**config.mk**
```make
export PLATFORM = ihp-sg13g2
export DESIGN_NAME = code_playback
export DESIGN_NICKNAME = d
export VERILOG_FILES = /design/src/rtl/code_playback.sv
export SDC_FILE = /design/constraint.sdc
export NUM_CORES = 1
export LEC_CHECK = 0
export ABC_AREA = 1
export BUFFER_PORTS_ARGS = -buffer_cell sg13g2_buf_2
export CORE_ASPECT_RATIO = 0.6
export CORE_MARGIN = 24
export CORE_UTILIZATION = 53
export CTS_CLUSTER_SIZE = 6
export DETAILED_ROUTE_END_ITERATION = 8
export PLACE_DENSITY = 0.88
export SETUP_SLACK_MARGIN = 0.15
export SYNTH_ARGS = -nofsm -noshare
export SYNTH_HDL_FRONTEND = slang
export SYNTH_SLANG_ARGS = --single-unit
export TNS_END_PERCENT = 100
```
**constraint.sdc**
```tcl
create_clock -name clk -period 2.3 [get_ports clk]
set_clock_uncertainty 0.1 [all_clocks]
set_input_delay 0.115 -clock clk [delete_from_list [all_inputs] [get_ports clk]]
set_output_delay 0.115 -clock clk [all_outputs]
set_load 0.02 [all_outputs]
```
**src/rtl/code_playback.sv**
```systemverilog
// Replays a column-encoded guess code onto four symbol LEDs, one position at a time,
// with a start/busy/done handshake and a sticky flag for malformed positions.
module code_playback #(
   parameter int ON_CYCLES  = 4,
   parameter int OFF_CYCLES = 2,
   parameter int MAXLEN     = 7
) (
   input  logic              clk,
   input  logic              reset,
   input  logic              start,
   input  logic [0:MAXLEN-1] s1,
   input  logic [0:MAXLEN-1] s2,
   input  logic [0:MAXLEN-1] s3,
   input  logic [0:MAXLEN-1] s4,
   input  logic [3:0]        len,
   output logic              led1,
   output logic              led2,
   output logic              led3,
   output logic              led4,
   output logic [3:0]        pos,
   output logic              busy,
   output logic              done,
   output logic              err
);

   localparam int MAXT = (ON_CYCLES > OFF_CYCLES) ? ON_CYCLES : OFF_CYCLES;
   localparam int TW   = $clog2(MAXT + 1);
   localparam int PW   = (MAXLEN > 1) ? $clog2(MAXLEN) : 1;
   localparam logic [TW-1:0] ON_LAST  = TW'(ON_CYCLES - 1);
   localparam logic [TW-1:0] OFF_LAST = TW'((OFF_CYCLES > 0) ? OFF_CYCLES - 1 : 0);
   localparam logic [3:0]    MAXLEN_L = 4'(MAXLEN);

   typedef enum logic [1:0] {
      IDLE = 2'd0,
      SHOW = 2'd1,
      GAP  = 2'd2,
      FIN  = 2'd3
   } state_t;

   state_t            state_r, state_s;
   logic [TW-1:0]     timer_r, timer_s;
   logic [3:0]        pos_r, pos_s;
   logic [3:0]        len_r, len_s;
   logic [0:MAXLEN-1] s1_r, s2_r, s3_r, s4_r;
   logic [0:MAXLEN-1] s1_s, s2_s, s3_s, s4_s;
   logic [3:0]        col_s;
   logic [3:0]        led_r, led_s;
   logic              busy_r, done_r, err_r, err_s;
   logic              accept_s, show_entry_s;

   function automatic logic [2:0] popcount4(input logic [3:0] v);
      popcount4 = {2'b00, v[3]} + {2'b00, v[2]} + {2'b00, v[1]} + {2'b00, v[0]};
   endfunction

   function automatic logic [3:0] column(input logic [0:MAXLEN-1] a, input logic [0:MAXLEN-1] b,
                                         input logic [0:MAXLEN-1] c, input logic [0:MAXLEN-1] d,
                                         input logic [PW-1:0] k);
      column = {a[k], b[k], c[k], d[k]};
   endfunction

   // Next-state, timer, position and snapshot selection; output values are derived from the next state.
   always_comb begin
      state_s      = state_r;
      timer_s      = timer_r;
      pos_s        = pos_r;
      len_s        = len_r;
      s1_s         = s1_r;
      s2_s         = s2_r;
      s3_s         = s3_r;
      s4_s         = s4_r;
      accept_s     = 1'b0;
      show_entry_s = 1'b0;
      case (state_r)
         IDLE: begin
            if (start) begin
               accept_s = 1'b1;
               s1_s     = s1;
               s2_s     = s2;
               s3_s     = s3;
               s4_s     = s4;
               len_s    = (len > MAXLEN_L) ? MAXLEN_L : len;
               pos_s    = 4'd0;
               timer_s  = {TW{1'b0}};
               if (len_s == 4'd0) begin
                  state_s = FIN;
               end else begin
                  state_s      = SHOW;
                  show_entry_s = 1'b1;
               end
            end else begin
               state_s = IDLE;
            end
         end
         SHOW: begin
            if (timer_r == ON_LAST) begin
               timer_s = {TW{1'b0}};
               if (OFF_CYCLES > 0) begin
                  state_s = GAP;
               end else if (pos_r == len_r - 4'd1) begin
                  state_s = FIN;
               end else begin
                  pos_s        = pos_r + 4'd1;
                  state_s      = SHOW;
                  show_entry_s = 1'b1;
               end
            end else begin
               timer_s = timer_r + 1'b1;
            end
         end
         GAP: begin
            if (timer_r == OFF_LAST) begin
               timer_s = {TW{1'b0}};
               if (pos_r == len_r - 4'd1) begin
                  state_s = FIN;
               end else begin
                  pos_s        = pos_r + 4'd1;
                  state_s      = SHOW;
                  show_entry_s = 1'b1;
               end
            end else begin
               timer_s = timer_r + 1'b1;
            end
         end
         FIN: begin
            state_s = IDLE;
         end
         default: begin
            state_s = IDLE;
         end
      endcase

      col_s = column(s1_s, s2_s, s3_s, s4_s, pos_s[PW-1:0]);
      if (state_s == SHOW) begin
         led_s = col_s;
      end else begin
         led_s = 4'b0000;
      end
      // A malformed position is flagged on the cycle its symbols first appear.
      if (show_entry_s && (popcount4(col_s) != 3'd1)) begin
         err_s = 1'b1;
      end else if (accept_s) begin
         err_s = 1'b0;
      end else begin
         err_s = err_r;
      end
   end

   // State, snapshot and registered output update.
   always_ff @(posedge clk or posedge reset) begin
      if (reset) begin
         state_r <= IDLE;
         timer_r <= {TW{1'b0}};
         pos_r   <= 4'd0;
         len_r   <= 4'd0;
         s1_r    <= {MAXLEN{1'b0}};
         s2_r    <= {MAXLEN{1'b0}};
         s3_r    <= {MAXLEN{1'b0}};
         s4_r    <= {MAXLEN{1'b0}};
         led_r   <= 4'b0000;
         busy_r  <= 1'b0;
         done_r  <= 1'b0;
         err_r   <= 1'b0;
      end else begin
         state_r <= state_s;
         timer_r <= timer_s;
         pos_r   <= pos_s;
         len_r   <= len_s;
         s1_r    <= s1_s;
         s2_r    <= s2_s;
         s3_r    <= s3_s;
         s4_r    <= s4_s;
         led_r   <= led_s;
         busy_r  <= (state_s == SHOW) || (state_s == GAP);
         done_r  <= (state_s == FIN);
         err_r   <= err_s;
      end
   end

   assign led1 = led_r[3];
   assign led2 = led_r[2];
   assign led3 = led_r[1];
   assign led4 = led_r[0];
   assign pos  = pos_r;
   assign busy = busy_r;
   assign done = done_r;
   assign err  = err_r;

endmodule

```
### After elaboration in Yosys (flattened, before gate mapping)

Cells that the tools add are included.

| operators by class | value |
|---|---|
| add/subtract/negate cells | 6 |
| equal/unequal tests | 13 |
| bitwise operators | 1 |
| reductions and logical operators | 10 |
| $lt $le $gt $ge | 2 |
| mux-type cells | 45 |

Operator list:

| operator | number |
|---|---|
| $mux 7 | 8 |
| $mux 4 | 5 |
| $mux 1 | 16 |
| $bmux 1 s3 | 4 |
| $mux 2 | 5 |
| $mux 3 | 3 |
| $pmux 3 s3 | 1 |
| $eq 2x2->1 const B | 4 |
| $pmux 2 s4 | 1 |
| $pmux 4 s2 | 1 |
| $ne 2x2->1 const B | 3 |
| $add 4x1->4 const B | 1 |
| $eq 2x1->1 const B | 2 |
| $eq 4x4->1 | 1 |
| $ge 4x4->1 const B | 1 |
| $gt 4x3->1 const B | 1 |
| $logic_not 4->1 | 1 |
| $not 3->4 | 1 |
| $reduce_and 2->1 | 2 |
| $reduce_and 4->1 | 1 |
| $reduce_bool 2->1 | 2 |
| $sub 4x1->4 const B | 1 |
| $add 2x1->3 | 1 |
| $add 3x1->3 | 1 |
| 10 further kinds | 10 |

| storage, ports and cells | value |
|---|---|
| flip-flop bits (word level) | 48 |
| word-level logic and storage cells | 90 |
| output and inout port bits | 11 |
| bits of input ports | 35 |

### Longest topological paths before layout

Gate-level depths: netlist of run 1.

| logic depth | value |
|---|---|
| depth after elaboration | 15 |
| gate-level depth with buffers | 21 |
| depth with buffers taken out | 21 |

### Least setup slack after synthesis of run 1

No wires, ideal clock.

| timing path | value |
|---|---|
| kind | reg-to-reg |
| start | register pos_r[1], in the netlist pos[1] |
| end | register err_r, in the netlist err |
| cell stages (with the launch flop) | 18 |
| path slack | 0.615 ns |
| arrival | 1.468 ns |
| period minus slack after synthesis | 1.685 ns |
| data required time | 2.083 ns |
| library setup time | 0.117 ns |
| buffers on the path | 0 |
| cells stage by stage | dfrbpq_1 -> xor2_1 -> nand2_1 -> nand2_1 -> nor2_1 -> nand2_2 -> nand3_1 -> nand2b_2 -> inv_2 -> a21oi_2 -> nand2_2 -> nand3_1 -> nand3_1 -> a21oi_2 -> nor2_1 -> nand2_1 -> nand3_1 -> nand2_1 |

| between the ends | value |
|---|---|
| longest elaborated chain between the ends | 14 |
| elaborated cells on any way between the ends | 29 |
| classes of those cells | 4 x add/sub; 2 x eq/ne; 20 x mux; 1 x bitwise; 2 x reduce/logical |

Ends and longest elaborated chain:

| item | RTL line | source |
|---|---|---|
| from (decl) | 42 | `logic [3:0] pos_r, pos_s;` |
| from (signal assigned) | 166 | `pos_r <= pos_s;` |
| $add 4x1->4 or $eq 4x4->1 (tied branches) | 116, 113 |  |
| $mux 4 | 113 | `if (pos_r == len_r - 4'd1) begin` |
| $mux 4 | 111 | `if (timer_r == OFF_LAST) begin` |
| $pmux 4 s2 * | 73 | `case (state_r)` |
| net pos_s[1] | 42 |  |
| $not 3->4 (implied by the code) * | 58 | `column = {a[k], b[k], c[k], d[k]};` |
| $bmux 1 s3 | 58 |  |
| $mux 1 (implied by the code) (2 in series) | 58 |  |
| $add 1x1->2 | 52 | `popcount4 = {2'b00, v[3]} + {2'b00, v[2]} + {2'b00, v[1]} + {2'b00, v[0]};` |
| $add 2x1->3 | 52 |  |
| $add 3x1->3 * | 52 |  |
| $ne 3x1->1 * | 139 | `if (show_entry_s && (popcount4(col_s) != 3'd1)) begin` |
| $logic_and 1x1->1 * | 139 |  |
| $mux 1 or $reduce_bool 2->1 (tied branches) | -- |  |
| to (signal assigned) | 175 | `err_r <= err_s;` |
| to (decl) | 48 | `logic busy_r, done_r, err_r, err_s;` |

Mark *: on every way through the listed nets, which the timed path passes. The rest lies on a longest branch. The select of a mux whose other input is x is not followed.
A chain may end at the register's enable or synchronous reset.

### Worst setup path in the final report of run 1

| timing path | value |
|---|---|
| start | register len_r[1] |
| end | register err_r, in the netlist err |

| between the ends | value |
|---|---|
| longest elaborated chain between the ends | 15 |
| elaborated cells on any way between the ends | 28 |
| classes of those cells | 4 x add/sub; 2 x eq/ne; 19 x mux; 1 x bitwise; 2 x reduce/logical |

Ends and longest elaborated chain:

| item | RTL line | source |
|---|---|---|
| from (decl) | 43 | `logic [3:0] len_r, len_s;` |
| from (signal assigned) | 167 | `len_r <= len_s;` |
| $sub 4x1->4 * | 113 |  |
| $eq 4x4->1 * | 113 |  |
| $mux 4 | 113 |  |
| $mux 4 | 111 |  |
| $pmux 4 s2 | 73 |  |
| $not 3->4 (implied by the code) | 58 |  |
| $bmux 1 s3 | 58 |  |
| $mux 1 (implied by the code) (2 in series) | 58 |  |
| $add 1x1->2 | 52 |  |
| $add 2x1->3 | 52 |  |
| $add 3x1->3 | 52 |  |
| $ne 3x1->1 | 139 |  |
| $logic_and 1x1->1 * | 139 |  |
| $mux 1 or $reduce_bool 2->1 (tied branches) | -- |  |

Mark *: on every way between the ends. The rest lies on a longest branch, timed or not. The select of a mux whose other input is x is not followed.

==> flow_summary.json, run 1 <==
{
  "die_height_microns": 118.3,
  "place.gp.congestion": 0.4981,
  "h-tree-depth": 3,
  "fin_nets": 396,
  "power_density_nw_per_um2": 592.6,
  "worstHoldPathType": "input port to register",
  "numCtsBuffers": 9,
  "clkLatencyLatePin_ns": 0.23,
  "clkSinkCount": 47,
  "wl_metal3_microns": 4262,
  "die_w_microns": 165.2,
  "root_buffer": "buf_4",
  "cp.required_ns": 2.31,
  "ant_nets": 0,
  "syn-instance-count": 275,
  "critical_path_peak_fanout": 7,
  "avgSynthCellArea_sq_um": 15.89,
  "gr-total-overflow": 0,
  "die_area_sq_um": 19560,
  "arrival_ns": 1.97,
  "vias_per_cell": 5.700,
  "startpoint_type": "register",
  "outcome": "complete, no violations",
  "clkSlewWorstSetupHoldPaths_ns": 0.04,
  "num_vias": 2052,
  "drc": 0,
  "place_area_sq_um": 4852,
  "wl_microns": 8407,
  "vdd_drop_max_mv": 8.216,
  "layout-drive-gt1-share": 0.2222,
  "syn_area_sq_um": 4371,
  "drv_fanout": 0,
  "tap_cells": 0,
  "syn_to_final_growth_pct": 20.13,
  "rows": 17,
  "cap_viol_max_count": 0,
  "start_util": 0.5808,
  "fin_setup_tns_ns": 0,
  "portBuffers": 45,
  "grt_pass1_wl_microns": 13330,
  "critical_path_class": "register to register",
  "track_usage": 0.05964,
  "setup_viol": 0,
  "synth_fp_nets": 310,
  "wire_per_inst_microns": 23.35,
  "total_power_mw": 3.112,
  "rsz0062_at_grt": "no",
  "core_area_sq_um": 7526,
  "clock_path_buffers": 2,
  "grt_max_degree": 9,
  "drtIter0Drc": 132,
  "cts_tree": "done",
  "synthFlopType": "dfrbpq_1",
  "final_cell_mix": "49 x nand2_1, 47 x dfrbpq_1, 45 x buf_2, 31 x inv_1, 27 x o21ai_1",
  "p_leak_nw": 169.9,
  "highest_layer": "Metal4",
  "final_area_sq_um": 5251,
  "wirelength_metal2_microns": 3978,
  "post-route-min-period_ns": 1.956,
  "final_common_cell": "nand2_1",
  "pin_count": 46,
  "hpwl_microns": 6600,
  "slew_viol_final": 0,
  "antenna_found_initial": 0,
  "endpoint_kind": "register",
  "ys.warnings.count": 1,
  "finalCritPeriodShare": 0.8505,
  "synth_cell_types": 27,
  "wl_metal4_microns": 165,
  "max_freq_ghz": 0.5112,
  "slew-limit-headroom": 0.9051,
  "synth-seq-cells": 47,
  "n_antenna_cell": 0,
  "hold_viol_final": 0,
  "seq_area_frac_synth": 0.5268,
  "grt_pass1_vias": 2206,
  "tightest_slew_ns": 0.2378,
  "dr.pass1.iters": 4
}
[routing by layer]
metal	global-route usage	up-vias
Metal5	0	-
Metal4	0	0
Metal3	0.1107	33
Metal2	0.1292	917
Metal1	-	1102
[path summary, 6_finish.rpt]
path                          start  endpoint  slack [ns]  cells after the start
min reg2reg                     err       err        0.20                      2
max in group asynchronous     reset       err        1.54                      4
min                           s2[6]   s2_r[6]        0.01                      3
max reg2reg                len_r[1]       err        0.34                     21
max                        len_r[1]       err        0.34                     21
min in group asynchronous     reset   s3_r[3]        0.05                      2
[through the flow]
| step | hold slack [ns] | std cells | setup WS [ns] | utilization |
|---|---|---|---|---|
| after floorplan | 0.1494 | 275 | 0.6151 | - |
| after global placement | 0.1917 | 333 | 0.4223 | 0.6446 |
| after detailed placement | 0.1888 | 333 | 0.2941 | 0.6446 |
| after CTS | 0.0004707 | 355 | 0.2735 | 0.6888 |
| after global routing | 0.003413 | 360 | 0.1714 | 0.6977 |
| final | 0.01026 | 360 | 0.3438 | 0.6977 |
[area by class of cell]
class                           instances  area, sq um
Fill cell                             386         2275
Timing Repair Buffer                   81        805.6
Inverter                               34        192.3
Multi-Input combinational cell        188         1814
Clock inverter                          1        5.443
Clock buffer                            9        130.6
Sequential cell                        47         2302
[kinds of logic after synthesis]
| family | count (synthesis) | share of synthesized area |
|---|---|---|
| flip-flops | 47 | 0.5268 |
| XOR/XNOR | 3 | 0.009963 |
| buffers and inverters | 40 | 0.05895 |
| AND/OR/NAND/NOR | 131 | 0.2590 |
| multiplexers | 13 | 0.05396 |
| AO/OA/AOI/OAI | 41 | 0.09132 |
[Yosys cell counts (2+ instances only)]
library cell	n	area [sq um]
buf_2	3	27.22
nand4_1	3	32.66
nand2_1	50	362.9
buf_1	2	14.52
dfrbpq_1	47	2302
nand3_1	26	235.9
nand2b_1	18	163.3
nor2_2	3	32.66
xnor2_1	2	29.03
and2_1	2	18.14
inv_1	30	163.3
a21oi_1	8	72.58
nor2_1	11	79.83
a21o_1	3	38.10
mux2_1	13	235.9
inv_2	4	29.03
nand2_2	12	130.6
a21oi_2	3	43.55
o21ai_1	27	244.9
[registers in the layout, summed over array words and instances, names as in the netlist]
name,cells
timer_r,3
len_r,3
done,1
err,1
led_r,4
s1_r,7
s2_r,7
state_r,2
s3_r,7
s4_r,7
pos,4
busy,1
[worst max-delay path: stages, from the launching register on]
cell	delay, ns
dfrbpq_1	0.22
nor2_2	0.11
nand2_2	0.07
nand2_1	0.05
nand2_1	0.06
nor2_1	0.09
nand2_2	0.09
nand2_1	0.08
nand2_1	0.14
nand2_2	0.11
buf_1	0.13
nor2b_1	0.05
nor2_1	0.06
nand2_1	0.05
nand3_1	0.05
nand2_2	0.07
inv_2	0.04
nand2_2	0.05
nor2_1	0.06
nand2_1	0.06
nand3_1	0.04
nand2_1	0.04
[power by group]
group / internal [mW] / switching, mW
combinational: 0.458 / 0.634
sequential: 1.61 / 0.0990
clock: 0.145 / 0.168
[repair_timing]
item                                    4_1_cts  5_1_grt
setup buffers                                 0        2
endpoints found under the setup margin        0        1
resized for setup                             0        1
hold buffers                                 12        3
hold endpoints to repair                     12        3
Power figures use the tool's default switching activity.
==> inputs of run 2 (changes only) <==
--- a/config.mk
+++ b/config.mk
@@ -5,7 +5,6 @@
 export SDC_FILE = /design/constraint.sdc
 export NUM_CORES = 1
 export LEC_CHECK = 0
-export ABC_AREA = 1
 export BUFFER_PORTS_ARGS = -buffer_cell sg13g2_buf_2
 export CORE_ASPECT_RATIO = 0.6
 export CORE_MARGIN = 24
==> run 2 against run 1 <==
Effect of this change:
- critical path depth shrank 8
- final cell count down 1.9%
- highest routed layer unchanged
- via count increased by 2.1%
- non-clock buffer count rose by 29
- critical path type unchanged
- global-route usage is 0.42 points higher
- die area up 1.9%
- first-iteration DRC count is 8.3% higher
- cell area is 6.9% higher
- critical endpoint unchanged
- setup slack worse by 0.12 ns
==> flow_summary.json, run 2 <==
{
  "outcome": "complete, no violations",
  "track_usage": 0.06380,
  "crit_path_max_incr_delay_ns": 0.26,
  "synth_cell_types": 35,
  "synthXorXnorAreaFrac": 0.009681,
  "ys.warnings.count": 1,
  "portBuffers": 45,
  "wl_metal4_microns": 116,
  "p_leak_nw": 191.2,
  "worstHoldPathType": "input port to register",
  "highest_layer": "Metal4",
  "rsz0062_at_grt": "no",
  "n_antenna_cell": 0,
  "die_area_sq_um": 19920,
  "cap_viol_max_count": 0,
  "worstHoldStart": "s3[2]",
  "drv_fanout": 0,
  "arrival_ns": 2.09,
  "r2r_cells": 13,
  "hold_viol_final": 0,
  "cp_slowest_cell": "mux2_2",
  "synthTopCellsByArea": "dfrbpq_1 51%, mux2_1 8.5%, o21ai_1 5.2%, mux4_1 3.4%, a21oi_1 3.2%",
  "place.gp.congestion": 0.5161,
  "core_area_sq_um": 8067,
  "num_vias": 2095,
  "wl_metal3_microns": 4709,
  "clock_path_buffers": 2,
  "holdPathStages": 2,
  "finalCritPeriodShare": 0.9038,
  "synth_common_cells": "47 x dfrbpq_1, 26 x o21ai_1, 23 x inv_1, 21 x mux2_1",
  "slew-limit-headroom": 0.8663,
  "ant_nets": 0,
  "cp.required_ns": 2.31,
  "final_common_cell": "buf_2",
  "wire_per_inst_microns": 25.74,
  "timing.critical_path.mode_cell": "a221oi_1",
  "max_freq_ghz": 0.4811,
  "vdd_drop_max_mv": 3.574,
  "synthSimpleGateAreaFrac": 0.1606,
  "cts_tree": "done",
  "rows": 18,
  "syn_to_final_growth_pct": 24.85,
  "rr_startpoint": "pos[2]",
  "layout-drive-gt1-share": 0.2266,
  "dr.pass1.iters": 4,
  "grt_max_degree": 9,
  "synth-seq-cells": 47,
  "min_to": "s3_r[2]",
  "vias_per_cell": 5.935,
  "seq_area_frac_synth": 0.5119,
  "h-tree-depth": 3,
  "endpoint_kind": "register",
  "avgSynthCellArea_sq_um": 18.43,
  "clkLatencyLatePin_ns": 0.24,
  "synth_fp_nets": 279,
  "fin_nets": 389,
  "synth.area.mux_share": 0.1275,
  "clkSinkCount": 47,
  "crit_chain": "xor2_1 -> and4_1 -> a221oi_1 -> buf_2 -> o21ai_1 -> mux2_2 -> inv_8 -> mux2_1 -> a221oi_1 -> buf_1 -> o21ai_1 -> a221oi_1 -> a221oi_1",
  "die_w_microns": 166.9,
  "synth_top_area_share": 0.5119,
  "slew_viol_final": 0,
  "reg2reg_to": "err",
  "drc": 0,
  "post-route-min-period_ns": 2.079,
  "antenna_found_initial": 0,
  "synthFlopType": "dfrbpq_1",
  "dpl.cell_count": 303,
  "final_cell_mix": "55 x buf_2, 45 x dfrbpq_1, 29 x buf_1, 26 x o21ai_1, 25 x dlygate4sd3_1",
  "synth_most_common_cell": "dfrbpq_1",
  "root_buffer": "buf_4",
  "tightest_slew_ns": 0.3353,
  "startpoint_type": "register",
  "grt_pass1_vias": 2245,
  "tap_cells": 0,
  "grt_pass1_wl_microns": 14260,
  "syn-instance-count": 244,
  "layout.cells.non_filler": 353,
  "synth_compound_area_frac": 0.1170,
  "wl_microns": 9087,
  "ff2ff_setup_slack_ns": 0.22,
  "synth_area_leader_cell": "dfrbpq_1",
  "numCtsBuffers": 9,
  "critical_path_peak_fanout": 5,
  "synth_comb_area_leader": "simple AND/OR/NAND/NOR gates",
  "pin_count": 46,
  "hpwl_microns": 6872,
  "gr-total-overflow": 0,
  "setup_viol": 0,
  "die_height_microns": 119.4,
  "clkSlewWorstSetupHoldPaths_ns": 0.05,
  "start_util": 0.5576,
  "fillers": 373,
  "power_density_nw_per_um2": 258.3,
  "fin_setup_tns_ns": 0,
  "syn_area_sq_um": 4498,
  "drtIter0Drc": 143,
  "wirelength_metal2_microns": 4261,
  "critical_path_class": "register to register"
}
[run 2: cell count changes in the layout (fill, tap and decap cells not counted), moves of 7 or more]
cell	change
inv_1	-7
a21oi_1	+8
nand2_2	-13
nand2b_1	-11
and2_1	+12
dlygate4sd3_1	+10
mux2_1	+7
nand2_1	-41
buf_1	+8
buf_2	+10
nand3_1	-21
[run 2: power by group]
part	total, mW	internal, mW	switching, mW
Clock	0.319	0.145	0.174
Combinational	0.0605	0.0389	0.0215
Sequential	1.07	1.07	0
[run 2: cell families after synthesis]
group,Yosys count
flip-flops,47
AND/OR/NAND/NOR,78
AO/OA/AOI/OAI,53
XOR/XNOR,3
buffers and inverters,36
multiplexers,27
[run 2: metrics by stage]
stage               hold slack [ns]    util  instance area [sq um]  power, mW  setup slack, ns
finish                      0.03399  0.6961                   5616      1.451           0.2213
global route                0.01252  0.6961                   5616      1.491           0.1104
CTS                       0.0008619  0.6736                   5434      1.455           0.1675
detailed placement           0.1852  0.6100                   4921      1.120           0.1508
global placement             0.1815  0.6100                   4921      1.119           0.2762
floorplan                    0.1106       -                   4498      1.095           0.2398
[run 2: worst max-delay path, delay by kind of cell, from the launching register on]
kind / cells / cell delay [ns]
AO/OA/AOI/OAI: 6 / 0.63
multiplexers: 2 / 0.41
buffers and inverters: 3 / 0.26
flip-flops: 1 / 0.21
AND/OR/NAND/NOR: 1 / 0.18
XOR/XNOR: 1 / 0.15
[run 2: worst max-delay path by stage]
stage,startpoint,end,slack [ns],depth (start not counted)
4_1_cts,pos[2],err,0.17,11
6_report,pos[2],err,0.22,13
5_1_grt,pos[2],err,0.11,13
2_1_floorplan,pos[2],err,0.24,13
3_3_place_gp,pos[0],err,0.28,12
3_5_place_dp,pos[2],err,0.15,11
[run 2: repair_timing]
action | 4_1_cts | 5_1_grt
hold endpoints to repair | 21 | 3
endpoints found under the setup margin | 1 | 3
setup buffers | 1 | 14
hold buffers | 22 | 3
cloned | 0 | 0
resized for setup | 1 | 8
pin swaps | 2 | 9
[run 2: area by class of cell]
| class | instances | area, sq um | area share |
|---|---|---|---|
| sequential | 47 | 2306 | 0.4107 |
| clock buffer | 9 | 130.6 | 0.02326 |
| multi-input combinational | 161 | 1887 | 0.3360 |
| clock inverter | 1 | 5.443 | 0.0009693 |
| inverter | 25 | 154.2 | 0.02746 |
| timing repair buffer | 110 | 1132 | 0.2016 |
[run 2: layer usage]
layer,up-vias,GRT usage
Metal3,28,0.1172
Metal5,-,0
Metal1,1104,-
Metal2,963,0.1404
Metal4,0,0
==> inputs of run 3 (changes only) <==
--- a/config.mk
+++ b/config.mk
@@ -8,10 +8,10 @@
 export BUFFER_PORTS_ARGS = -buffer_cell sg13g2_buf_2
 export CORE_ASPECT_RATIO = 0.6
 export CORE_MARGIN = 24
-export CORE_UTILIZATION = 53
+export CORE_UTILIZATION = 44
 export CTS_CLUSTER_SIZE = 6
 export DETAILED_ROUTE_END_ITERATION = 8
-export PLACE_DENSITY = 0.88
+export PLACE_DENSITY = 0.76
 export SETUP_SLACK_MARGIN = 0.15
 export SYNTH_ARGS = -nofsm -noshare
 export SYNTH_HDL_FRONTEND = slang
==> constraint.sdc (replaced) <==
create_clock -name clk -period 2.39 [get_ports clk]
set_clock_uncertainty 0.1 [all_clocks]
set_input_delay 0.1195 -clock clk [delete_from_list [all_inputs] [get_ports clk]]
set_output_delay 0.1195 -clock clk [all_outputs]
set_load 0.02 [all_outputs]
==> run 3 against run 2 <==
Effect of this change:
- critical path depth shrank 1
- non-clock buffer count down 15
- flip-flop and latch count unchanged
- global-route usage shrank 0.81 points
- power shrank 4.4%
- sequential power is 4% lower
- setup slack improved by 0.024 ns
- clock power is 5% lower
- worst hold slack got worse by 0.014 ns
- register-to-register slack better by 0.02 ns
- die area grew 13%
- routed wire length down 1.3%
- largest cell class unchanged
==> flow_summary.json, run 3 (synthesis gave the netlist of run 2 again) <==
{
  "fin_nets": 374,
  "power_frac_clock": 0.219,
  "wirelength_metal2_microns": 3898,
  "r2r_cells": 12,
  "slew-limit-headroom": 0.8692,
  "cp_slowest_cell": "mux2_2",
  "hold_viol_final": 0,
  "cp.required_ns": 2.39,
  "rr_startpoint": "pos[0]",
  "arrival_ns": 2.15,
  "clkLatencyLatePin_ns": 0.23,
  "drc": 0,
  "timing.critical_path.mode_cell": "a221oi_1",
  "clkSinkCount": 47,
  "numCtsBuffers": 9,
  "final_common_cell": "buf_2",
  "wl_microns": 8968,
  "reg2reg_to": "err",
  "drv_fanout": 0,
  "switching_share": 0.1324,
  "portBuffers": 45,
  "layout-drive-gt1-share": 0.2160,
  "cp-endpoint": "err",
  "wl_metal3_microns": 4969,
  "h-tree-depth": 3,
  "grt_max_degree": 9,
  "finalCritPeriodShare": 0.8974,
  "crit_chain": "buf_1 -> and4_1 -> a221oi_1 -> o21ai_1 -> mux2_2 -> inv_8 -> mux2_1 -> a221oi_1 -> buf_2 -> o21ai_1 -> a221oi_1 -> a221oi_1",
  "power.switching_uw": 183.6,
  "die_area_sq_um": 22550,
  "antenna_found_initial": 0,
  "syn_to_final_growth_pct": 20.86,
  "comb_power_share": 0.037,
  "rows": 20,
  "rsz0062_at_grt": "no",
  "ant_nets": 0,
  "setup_viol": 0,
  "worstHoldStart": "s2[5]",
  "gr-total-overflow": 0,
  "total_power_mw": 1.387,
  "final_cell_mix": "48 x buf_2, 45 x dfrbpq_1, 28 x buf_1, 26 x o21ai_1, 24 x inv_1",
  "critical_path_class": "register to register",
  "worstHoldPathType": "input port to register",
  "grt_pass1_wl_microns": 14080,
  "outcome": "complete, no violations",
  "start_util": 0.4574,
  "tightest_slew_ns": 0.3279,
  "vdd_drop_max_mv": 3.967,
  "clkSlewWorstSetupHoldPaths_ns": 0.05,
  "grt_pass1_vias": 2183,
  "die_w_microns": 178.5,
  "critical_path_peak_fanout": 6,
  "holdPathStages": 2,
  "hpwl_microns": 7108,
  "tap_cells": 0,
  "root_buffer": "buf_4",
  "wl_metal4_microns": 100,
  "wire_per_inst_microns": 26.53,
  "dr.pass1.iters": 4,
  "slew_viol_final": 0,
  "p_leak_nw": 304.9,
  "seq_power_share": 0.744,
  "p_int_mw": 1.203,
  "clock_path_buffers": 2,
  "startpoint_type": "register",
  "post-route-min-period_ns": 2.145,
  "worstSetupStartpoint": "pos[0]",
  "pin_count": 46,
  "n_antenna_cell": 0,
  "die_height_microns": 126.3,
  "fin_setup_tns_ns": 0,
  "ff2ff_setup_slack_ns": 0.25,
  "power_density_nw_per_um2": 255.1,
  "vias_per_cell": 5.976,
  "cap_viol_max_count": 0,
  "drtIter0Drc": 83,
  "core_area_sq_um": 9834,
  "max_freq_ghz": 0.4662,
  "cts_tree": "done",
  "endpoint_kind": "register",
  "place.gp.congestion": 0.5119,
  "crit_path_max_incr_delay_ns": 0.29,
  "track_usage": 0.05565,
  "fillers": 547,
  "num_vias": 2020
}
==> run 3: per-layer routing <==
metal	GRT usage	share of wire	vias up
Metal5	0	0	-
Metal4	0	0.011	0
Metal3	0.1101	0.55	21
Metal2	0.1120	0.43	921
Metal1	-	-	1078
==> run 3: critical path, delay by kind of cell (launching register included) <==
kind | cells | cell delay, ns
muxes | 2 | 0.45
buffers and inverters | 3 | 0.34
DFF | 1 | 0.21
and+or+nand+nor | 1 | 0.18
AOI/OAI and AO/OA | 6 | 0.73
==> run 3: cell type report <==
type / count / area, sq um / area share
flip-flops and latches: 47 / 2306 / 0.4242
multi-input cells: 161 / 1883 / 0.3465
repair buffers: 95 / 956.2 / 0.1759
inverters: 25 / 154.2 / 0.02837
clock buffers: 9 / 130.6 / 0.02403
clock inverters: 1 / 5.443 / 0.001001
==> run 3: per-stage QoR <==
step / setup WS [ns] / util / hold slack, ns / area, sq um / instances
floorplan: 0.3298 / - / 0.1151 / 4498 / 244
global placement: 0.2396 / 0.4976 / 0.1905 / 4893 / 300
detailed placement: 0.1502 / 0.4976 / 0.1896 / 4893 / 300
CTS: 0.1817 / 0.5349 / 0.0005569 / 5260 / 324
global route: 0.1409 / 0.5528 / 0.005446 / 5436 / 338
finish: 0.2452 / 0.5528 / 0.01965 / 5436 / 338
==> run 3: how the worst min path moves through the flow <==
stage,endpoint,slack [ns]
2_1_floorplan,s1_r[5],0.12
3_3_place_gp,s3_r[5],0.19
3_5_place_dp,s3_r[5],0.19
4_1_cts,s4_r[5],0.0006
5_1_grt,s2_r[5],0.005
6_report,s2_r[5],0.02
==> run 3: repair_timing <==
action                                  CTS  global route
endpoints found under the setup margin    1             2
hold endpoints to repair                 14             4
hold buffers                             14             4
resized for setup                         1             5
pin swaps                                 0             6
setup buffers                             0            10
==> run 3: power groups by stage <==
stage	clock, mW	sequential (mW)	combinational (mW)
5_1_grt	0.341	1.03	0.0562
2_1_floorplan	0	1.04	0.00854
6_report	0.304	1.03	0.0518
3_3_place_gp	0	1.04	0.0329
3_5_place_dp	0	1.04	0.0337
4_1_cts	0.313	1.03	0.0478
